**src/rtl/counter_monitor_pkg.sv**
```systemverilog
// Shared types and helpers for counter observers: FSM states, step classes and
// a saturating increment for statistic counters up to 32 bits wide.
package counter_monitor_pkg;

  typedef enum logic {
    IDLE,
    TRACK
  } state_e;

  typedef enum logic [1:0] {
    STEP_UP,
    STEP_DOWN,
    STEP_INIT,
    STEP_ERR
  } step_e;

  localparam int unsigned SAT_MAX_W = 32;

  // Increment v, holding at the all-ones value of a w-bit counter (w <= 32).
  function automatic logic [31:0] sat_inc(input logic [31:0] v, input int unsigned w);
    logic [31:0] max_v;
    if (w >= SAT_MAX_W) max_v = '1;
    else                max_v = (32'd1 << w) - 32'd1;
    return (v >= max_v) ? v : v + 32'd1;
  endfunction

endpackage

```
**src/rtl/counter_step_classifier.sv**
```systemverilog
// Combinational classification of one observed counter step (prev -> value),
// modulo 2^BITS, with UP > DOWN > INIT > ERR priority and a wrap flag.
module counter_step_classifier
  import counter_monitor_pkg::*;
#(
  parameter int unsigned BITS = 8
) (
  input  logic [BITS-1:0] i_prev,
  input  logic [BITS-1:0] i_value,
  output step_e           o_step,
  output logic            o_wrap
);

  logic [BITS-1:0] w_inc;
  logic [BITS-1:0] w_dec;

  assign w_inc = i_prev + 1'b1;
  assign w_dec = i_prev - 1'b1;

  // UP and DOWN win over INIT so 1->0 and max->0 keep their step meaning.
  always_comb begin
    o_step = STEP_ERR;
    o_wrap = 1'b0;
    if (i_value == w_inc) begin
      o_step = STEP_UP;
      o_wrap = &i_prev;
    end else if (i_value == w_dec) begin
      o_step = STEP_DOWN;
      o_wrap = ~|i_prev;
    end else if (i_value == '0) begin
      o_step = STEP_INIT;
    end
  end

endmodule

```
**src/rtl/counter_monitor.sv**
```systemverilog
// Reader/checker for an up/down counter value stream. Optional wrap statistics
// are built only when COUNTER_MONITOR_WRAP_CNT_EN is defined (CNT_BITS <= 32).
module counter_monitor
  import counter_monitor_pkg::*;
#(
  parameter int unsigned BITS     = 8,
  parameter int unsigned CNT_BITS = 16
) (
  input  logic                i_clk,
  input  logic                i_rst,
  input  logic                i_clear,
  input  logic                i_valid,
  input  logic [BITS-1:0]     i_value,
  output logic                o_dir,
  output logic                o_init,
  output logic                o_wrap,
  output logic                o_err_sticky,
  output logic [CNT_BITS-1:0] o_err_cnt,
  output logic [CNT_BITS-1:0] o_wrap_cnt,
  output logic                o_err_valid,
  input  logic                i_err_ready,
  output logic [BITS-1:0]     o_err_prev,
  output logic [BITS-1:0]     o_err_value
);

  state_e              r_state;
  logic [BITS-1:0]     r_prev;
  logic                r_dir;
  logic                r_init;
  logic                r_wrap;
  logic                r_err_sticky;
  logic [CNT_BITS-1:0] r_err_cnt;
  logic                r_err_valid;
  logic [BITS-1:0]     r_err_prev;
  logic [BITS-1:0]     r_err_value;

  step_e w_step;
  logic  w_step_wrap;
  logic  w_classify;
  logic  w_is_err;
  logic  w_xfer;
  logic  w_load;

  counter_step_classifier #(
    .BITS (BITS)
  ) u_classifier (
    .i_prev  (r_prev),
    .i_value (i_value),
    .o_step  (w_step),
    .o_wrap  (w_step_wrap)
  );

  // Error record handshake: the record transfers on a cycle where
  // o_err_valid && i_err_ready; while valid && !ready the record is frozen and
  // further errors are counted but dropped. A load on a transfer cycle replaces it.
  assign w_classify = i_valid && !i_clear && (r_state == TRACK);
  assign w_is_err   = w_classify && (w_step == STEP_ERR);
  assign w_xfer     = r_err_valid && i_err_ready;
  assign w_load     = w_is_err && (!r_err_valid || i_err_ready);

  always_ff @(posedge i_clk) begin
    if (i_rst) begin
      r_state      <= IDLE;
      r_prev       <= '0;
      r_dir        <= 1'b0;
      r_init       <= 1'b0;
      r_wrap       <= 1'b0;
      r_err_sticky <= 1'b0;
      r_err_cnt    <= '0;
      r_err_valid  <= 1'b0;
      r_err_prev   <= '0;
      r_err_value  <= '0;
    end else begin
      r_init <= 1'b0;
      r_wrap <= 1'b0;

      // The pending record survives i_clear; only the handshake moves it.
      if (w_load) begin
        r_err_valid <= 1'b1;
        r_err_prev  <= r_prev;
        r_err_value <= i_value;
      end else if (w_xfer) begin
        r_err_valid <= 1'b0;
      end

      if (i_clear) begin
        r_state      <= IDLE;
        r_prev       <= '0;
        r_dir        <= 1'b0;
        r_err_sticky <= 1'b0;
        r_err_cnt    <= '0;
      end else if (i_valid) begin
        r_prev <= i_value;
        case (r_state)
          IDLE: r_state <= TRACK;
          TRACK: begin
            case (w_step)
              STEP_UP: begin
                r_dir  <= 1'b1;
                r_wrap <= w_step_wrap;
              end
              STEP_DOWN: begin
                r_dir  <= 1'b0;
                r_wrap <= w_step_wrap;
              end
              STEP_INIT: r_init <= 1'b1;
              default: begin
                r_err_sticky <= 1'b1;
                r_err_cnt    <= CNT_BITS'(sat_inc(32'(r_err_cnt), CNT_BITS));
              end
            endcase
          end
          default: r_state <= IDLE;
        endcase
      end
    end
  end

`ifdef COUNTER_MONITOR_WRAP_CNT_EN
  logic [CNT_BITS-1:0] r_wrap_cnt;

  always_ff @(posedge i_clk) begin
    if (i_rst || i_clear) begin
      r_wrap_cnt <= '0;
    end else if (w_classify && w_step_wrap) begin
      r_wrap_cnt <= CNT_BITS'(sat_inc(32'(r_wrap_cnt), CNT_BITS));
    end
  end

  assign o_wrap_cnt = r_wrap_cnt;
`else
  assign o_wrap_cnt = '0;
`endif

  assign o_dir        = r_dir;
  assign o_init       = r_init;
  assign o_wrap       = r_wrap;
  assign o_err_sticky = r_err_sticky;
  assign o_err_cnt    = r_err_cnt;
  assign o_err_valid  = r_err_valid;
  assign o_err_prev   = r_err_prev;
  assign o_err_value  = r_err_value;

endmodule

```
**config.mk**
```make
export PLATFORM = asap7
export DESIGN_NAME = counter_monitor
export DESIGN_NICKNAME = d
export VERILOG_FILES = /design/src/rtl/counter_monitor_pkg.sv /design/src/rtl/counter_step_classifier.sv /design/src/rtl/counter_monitor.sv
export SDC_FILE = /design/constraint.sdc
export NUM_CORES = 1
export LEC_CHECK = 0
export ABC_CLOCK_PERIOD_IN_PS = 430
export BUFFER_PORTS_ARGS = -buffer_cell BUFx2_ASAP7_75t_R
export CORE_MARGIN = 1
export CORE_UTILIZATION = 45
export CORNER = BC
export CTS_CLUSTER_SIZE = 30
export DETAILED_ROUTE_END_ITERATION = 10
export MAX_ROUTING_LAYER = M5
export PLACE_DENSITY = 0.8
export SLEW_MARGIN = 20
export SYNTH_ARGS = -nofsm -noshare
export SYNTH_HDL_FRONTEND = slang
export SYNTH_SLANG_ARGS = --single-unit
```
**constraint.sdc**
```tcl
# times in ps, capacitances in fF
create_clock -name i_clk -period 430 [get_ports i_clk]
set_clock_uncertainty 15 [all_clocks]
set_input_delay 64.5 -clock i_clk [delete_from_list [all_inputs] [get_ports i_clk]]
set_output_delay 64.5 -clock i_clk [all_outputs]
set_load 0.5 [all_outputs]
```
==> metrics <==
Avg Synthesized Cell Area=0.1220 µm²; cell taking the most area after synthesis=DFFHQNx1_ASAP7_75t_R; normalized max-slew margin=57.00%; register bit count reported by yosys=46; M4 GRT Util=2.014%; type of element capturing the critical path=flop; placed inst area=43.58 µm²; synthesized-area fraction occupied by xor and xnor cells=6.047%; number of failing setup endpoints in the final timing report=0; instance count along the most critical hold path=1; setup repair after global routing missed its margin=no; dominant combinational cell family by area after synthesis=simple AND/OR/NAND/NOR gates; GR M3 Demand/Resource=14.41%; Design Area, Final=44.29 µm²; number of top-level pins=66; Yosys top cell area share=33.52%; Required @ worst endpoint=447 ps; die area=130.6 µm²; result of the run=finished, final reports clean; synth-to-layout area growth=10.67%; number of post-CTS setup repair buffers=0; shortest period the worst path allows=324.3 ps; Reg-to-Reg End=o_err_cnt[7]$_SDFFE_PP0P_; cell family contributing the most delay on the critical path=simple AND/OR/NAND/NOR gates; routed via count=2844; highest ir drop seen on vdd=1.972 mV; global-route usage over all layers=9.015%; vias per std cell=6.508; clock tree from TritonCTS=done; Worst R2R Start=r_prev[1]$_SDFFE_PP0P_; Hold Path Class=flop to flop; DRC marker count from the first detailed-route iteration=54; number of buffers and inverters on the critical path=0; number of instances in the synthesized netlist=328; FMAX=3083 MHz; cell count of the worst reg-to-reg path=7; Clock Tree Buf Depth=2; Die Y=11.43 µm; width of the chip=11.43 µm; Worst-Margin Slew=137.6 ps; GR Layer Usage M2=14.97%; post-route antenna net violation count=0; number of pins exceeding their max-slew limit in the final report=0; number of cells upsized or downsized after cts=0; number of rows created at floorplan=34; FF-to-FF setup slack=106 ps; worst min-delay path startpoint=o_err_prev[3]$_SDFFE_PP0P_; H-tree depth=2; quantity of I/O buffers inserted on ports=49; number of synthesis warnings=1; cell area after technology mapping=40.02 µm²; static power due to leakage=27.15 nW; number of hold-slack violations in the final timing report=0; data arrival time of the critical path=342 ps; clock net sink count=46; Total Neg Setup Slack=0 ps; crit share post-route=75.43%; number of global-route vias before repair=2707; critical-path maximum fanout=19; maximum cell stage delay along the critical path=66 ps; adder-cell share of the synthesized area=0%; 1st-pass router iterations=2; crit path max-delay cell type=DFFHQNx1_ASAP7_75t_R; area share of and/or/nand/nor cells after synthesis=26.08%; Total Nets Final=381; Antenna Diode Count=0; total gr overflow=0; wire length of the first global-routing pass=1216 µm; number of maximum-capacitance violations=0; CTS Buf Count=5; share of layout cells above drive strength 1=34.96%; maximum number of pins on one net before global-route repair=28; Seq/Total Area, Yosys=33.52%; worst-case setup margin in the final layout=105.7 ps; final WL=741 µm; Initial Utilization=46.40%; clock transition at the register clock pins on the worst setup and hold paths after CTS=30 ps; critical setup path kind=flop to flop; post-placement worst setup slack=109.9 ps; count of unique library cells instantiated by Yosys=32; cell-by-cell trace of the critical path=OR5x1, OR3x2, XNOR2x1, OR4x1, OA211x2, NAND3x2, AND3x2; half-perimeter wire length after detailed placement=579.8 µm; Remaining DRCs=0; cts hold-fix bufs=0; area of the placeable core=86.26 µm²; clock tree root driver cell=BUFx2_ASAP7_75t_R; clock insertion delay at the later pin of the skew report=41 ps; cells taking the most area after synthesis=DFFHQNx1_ASAP7_75t_R, OA21x2_ASAP7_75t_R, INVx1_ASAP7_75t_R; compound-gate portion of the synthesized area=22.48%; end point of the most critical hold path=o_err_prev[3]$_SDFFE_PP0P_; global-route layer with the greatest usage=M2; routability cong.=0.5385; DR WL/cell=1.696 µm; Critical Path Source Type=flop; total power per unit cell area=6893 mW/mm²
[layer usage]
metal  part of all wire (%)  vias to the layer above  routed length, µm
M1                        -                     1155                  -
M2                       38                     1499                284
M3                       51                      147                377
M4                      6.9                       43                 51
M5                      3.9                        0                 29
M6                        0                        0                  0
M7                        0                        -                  0
[how the worst max path moves through the flow]
stage | cells after the start | slack [ps] | start | endpoint
6_report | 7 | 106 | r_prev[1]$_SDFFE_PP0P_ | o_err_cnt[7]$_SDFFE_PP0P_
2_1_floorplan | 9 | 130 | r_prev[2]$_SDFFE_PP0P_ | o_err_value[6]$_SDFFE_PP0P_
3_5_place_dp | 8 | 110 | i_value[2] | o_err_prev[3]$_SDFFE_PP0P_
4_1_cts | 7 | 110 | r_prev[0]$_SDFFE_PP0P_ | o_err_prev[7]$_SDFFE_PP0P_
3_3_place_gp | 8 | 114 | i_value[3] | o_err_cnt[11]$_SDFFE_PP0P_
5_1_grt | 7 | 97 | r_prev[1]$_SDFFE_PP0P_ | o_err_prev[7]$_SDFFE_PP0P_
[per-stage QoR]
step           util, %  hold slack [ps]  std cells  power (W)
6_report         51.35            22.08        437  0.0003053
4_1_cts          51.35            22.45        437  0.0003056
5_1_grt          51.35            23.99        437  0.0003124
3_3_place_gp     50.52            21.43        429  0.0002264
2_1_floorplan        -            20.13        343  0.0002225
3_5_place_dp     50.52            21.40        429  0.0002269
[cell usage after synthesis]
library cell	number
AO21x1_ASAP7_75t_R	23
OR4x1_ASAP7_75t_R	11
OR3x2_ASAP7_75t_R	1
NAND3x1_ASAP7_75t_R	3
AND2x2_ASAP7_75t_R	9
AND4x1_ASAP7_75t_R	8
AOI21x1_ASAP7_75t_R	13
OR2x2_ASAP7_75t_R	5
NAND3x2_ASAP7_75t_R	1
INVx1_ASAP7_75t_R	47
XOR2x2_ASAP7_75t_R	3
NOR3x1_ASAP7_75t_R	2
AND3x1_ASAP7_75t_R	15
NOR2x1_ASAP7_75t_R	14
AND5x1_ASAP7_75t_R	2
OA21x2_ASAP7_75t_R	25
BUFx6f_ASAP7_75t_R	2
TIELOx1_ASAP7_75t_R	1
BUFx3_ASAP7_75t_R	1
OR3x1_ASAP7_75t_R	7
AOI211x1_ASAP7_75t_R	4
BUFx4f_ASAP7_75t_R	1
DFFHQNx1_ASAP7_75t_R	46
XNOR2x1_ASAP7_75t_R	1
OR5x1_ASAP7_75t_R	5
BUFx2_ASAP7_75t_R	26
BUFx12f_ASAP7_75t_R	1
XNOR2x2_ASAP7_75t_R	11
NAND2x1_ASAP7_75t_R	23
OA211x2_ASAP7_75t_R	13
AO211x2_ASAP7_75t_R	3
AND3x2_ASAP7_75t_R	1
[power breakdown]
group / total (W) / switching [W] / internal [W]
registers: 0.000169 / 0.00000453 / 0.000164
clock network: 0.0000846 / 0.0000521 / 0.0000325
logic: 0.0000519 / 0.0000261 / 0.0000258
total: 0.000305 / 0.0000827 / 0.000223
[logic make-up after synthesis]
family          count (synthesis)
simple gates                  107
compound gates                 81
buf+inv                        78
flops                          46
xor+xnor                       15
other cells                     1
[registers in the layout, indices dropped and copies added (netlist names)]
signal	cells
o_err_prev	8
o_err_cnt	16
o_err_value	8
o_err_sticky	1
o_init	1
r_prev	8
o_err_valid	1
o_wrap	1
o_dir	1
r_state	1
[layout make-up]
cell class,count,area [µm²]
Inverter,47,2.056
Sequential cell,46,13.41
Tap cell,68,1.983
Fill cell,495,41.96
Tie cell,16,0.6998
Clock buffer,8,0.7144
Multi-Input combinational cell,203,21.86
Timing Repair Buffer,49,3.572
[cells in the final DEF (no fill, tap or decap)]
cell type	synthesis	final
AND2x2_ASAP7_75t_R	9	9
AND3x1_ASAP7_75t_R	15	15
AND3x2_ASAP7_75t_R	1	1
AND4x1_ASAP7_75t_R	8	8
AND5x1_ASAP7_75t_R	2	2
AO211x2_ASAP7_75t_R	3	3
AO21x1_ASAP7_75t_R	23	23
AOI211x1_ASAP7_75t_R	4	4
AOI21x1_ASAP7_75t_R	13	13
BUFx2_ASAP7_75t_R	26	54
BUFx4f_ASAP7_75t_R	1	3
DFFHQNx1_ASAP7_75t_R	46	46
INVx1_ASAP7_75t_R	47	47
NAND2x1_ASAP7_75t_R	23	23
NAND3x1_ASAP7_75t_R	3	3
NAND3x2_ASAP7_75t_R	1	1
NOR2x1_ASAP7_75t_R	14	14
NOR3x1_ASAP7_75t_R	2	2
OA211x2_ASAP7_75t_R	13	13
OA21x2_ASAP7_75t_R	25	25
OR2x2_ASAP7_75t_R	5	5
OR3x1_ASAP7_75t_R	7	7
OR3x2_ASAP7_75t_R	1	1
OR4x1_ASAP7_75t_R	11	11
OR5x1_ASAP7_75t_R	5	5
TIELOx1_ASAP7_75t_R	1	16
XNOR2x1_ASAP7_75t_R	1	1
XNOR2x2_ASAP7_75t_R	11	11
XOR2x2_ASAP7_75t_R	3	3
(Power assumes the default switching activity.)
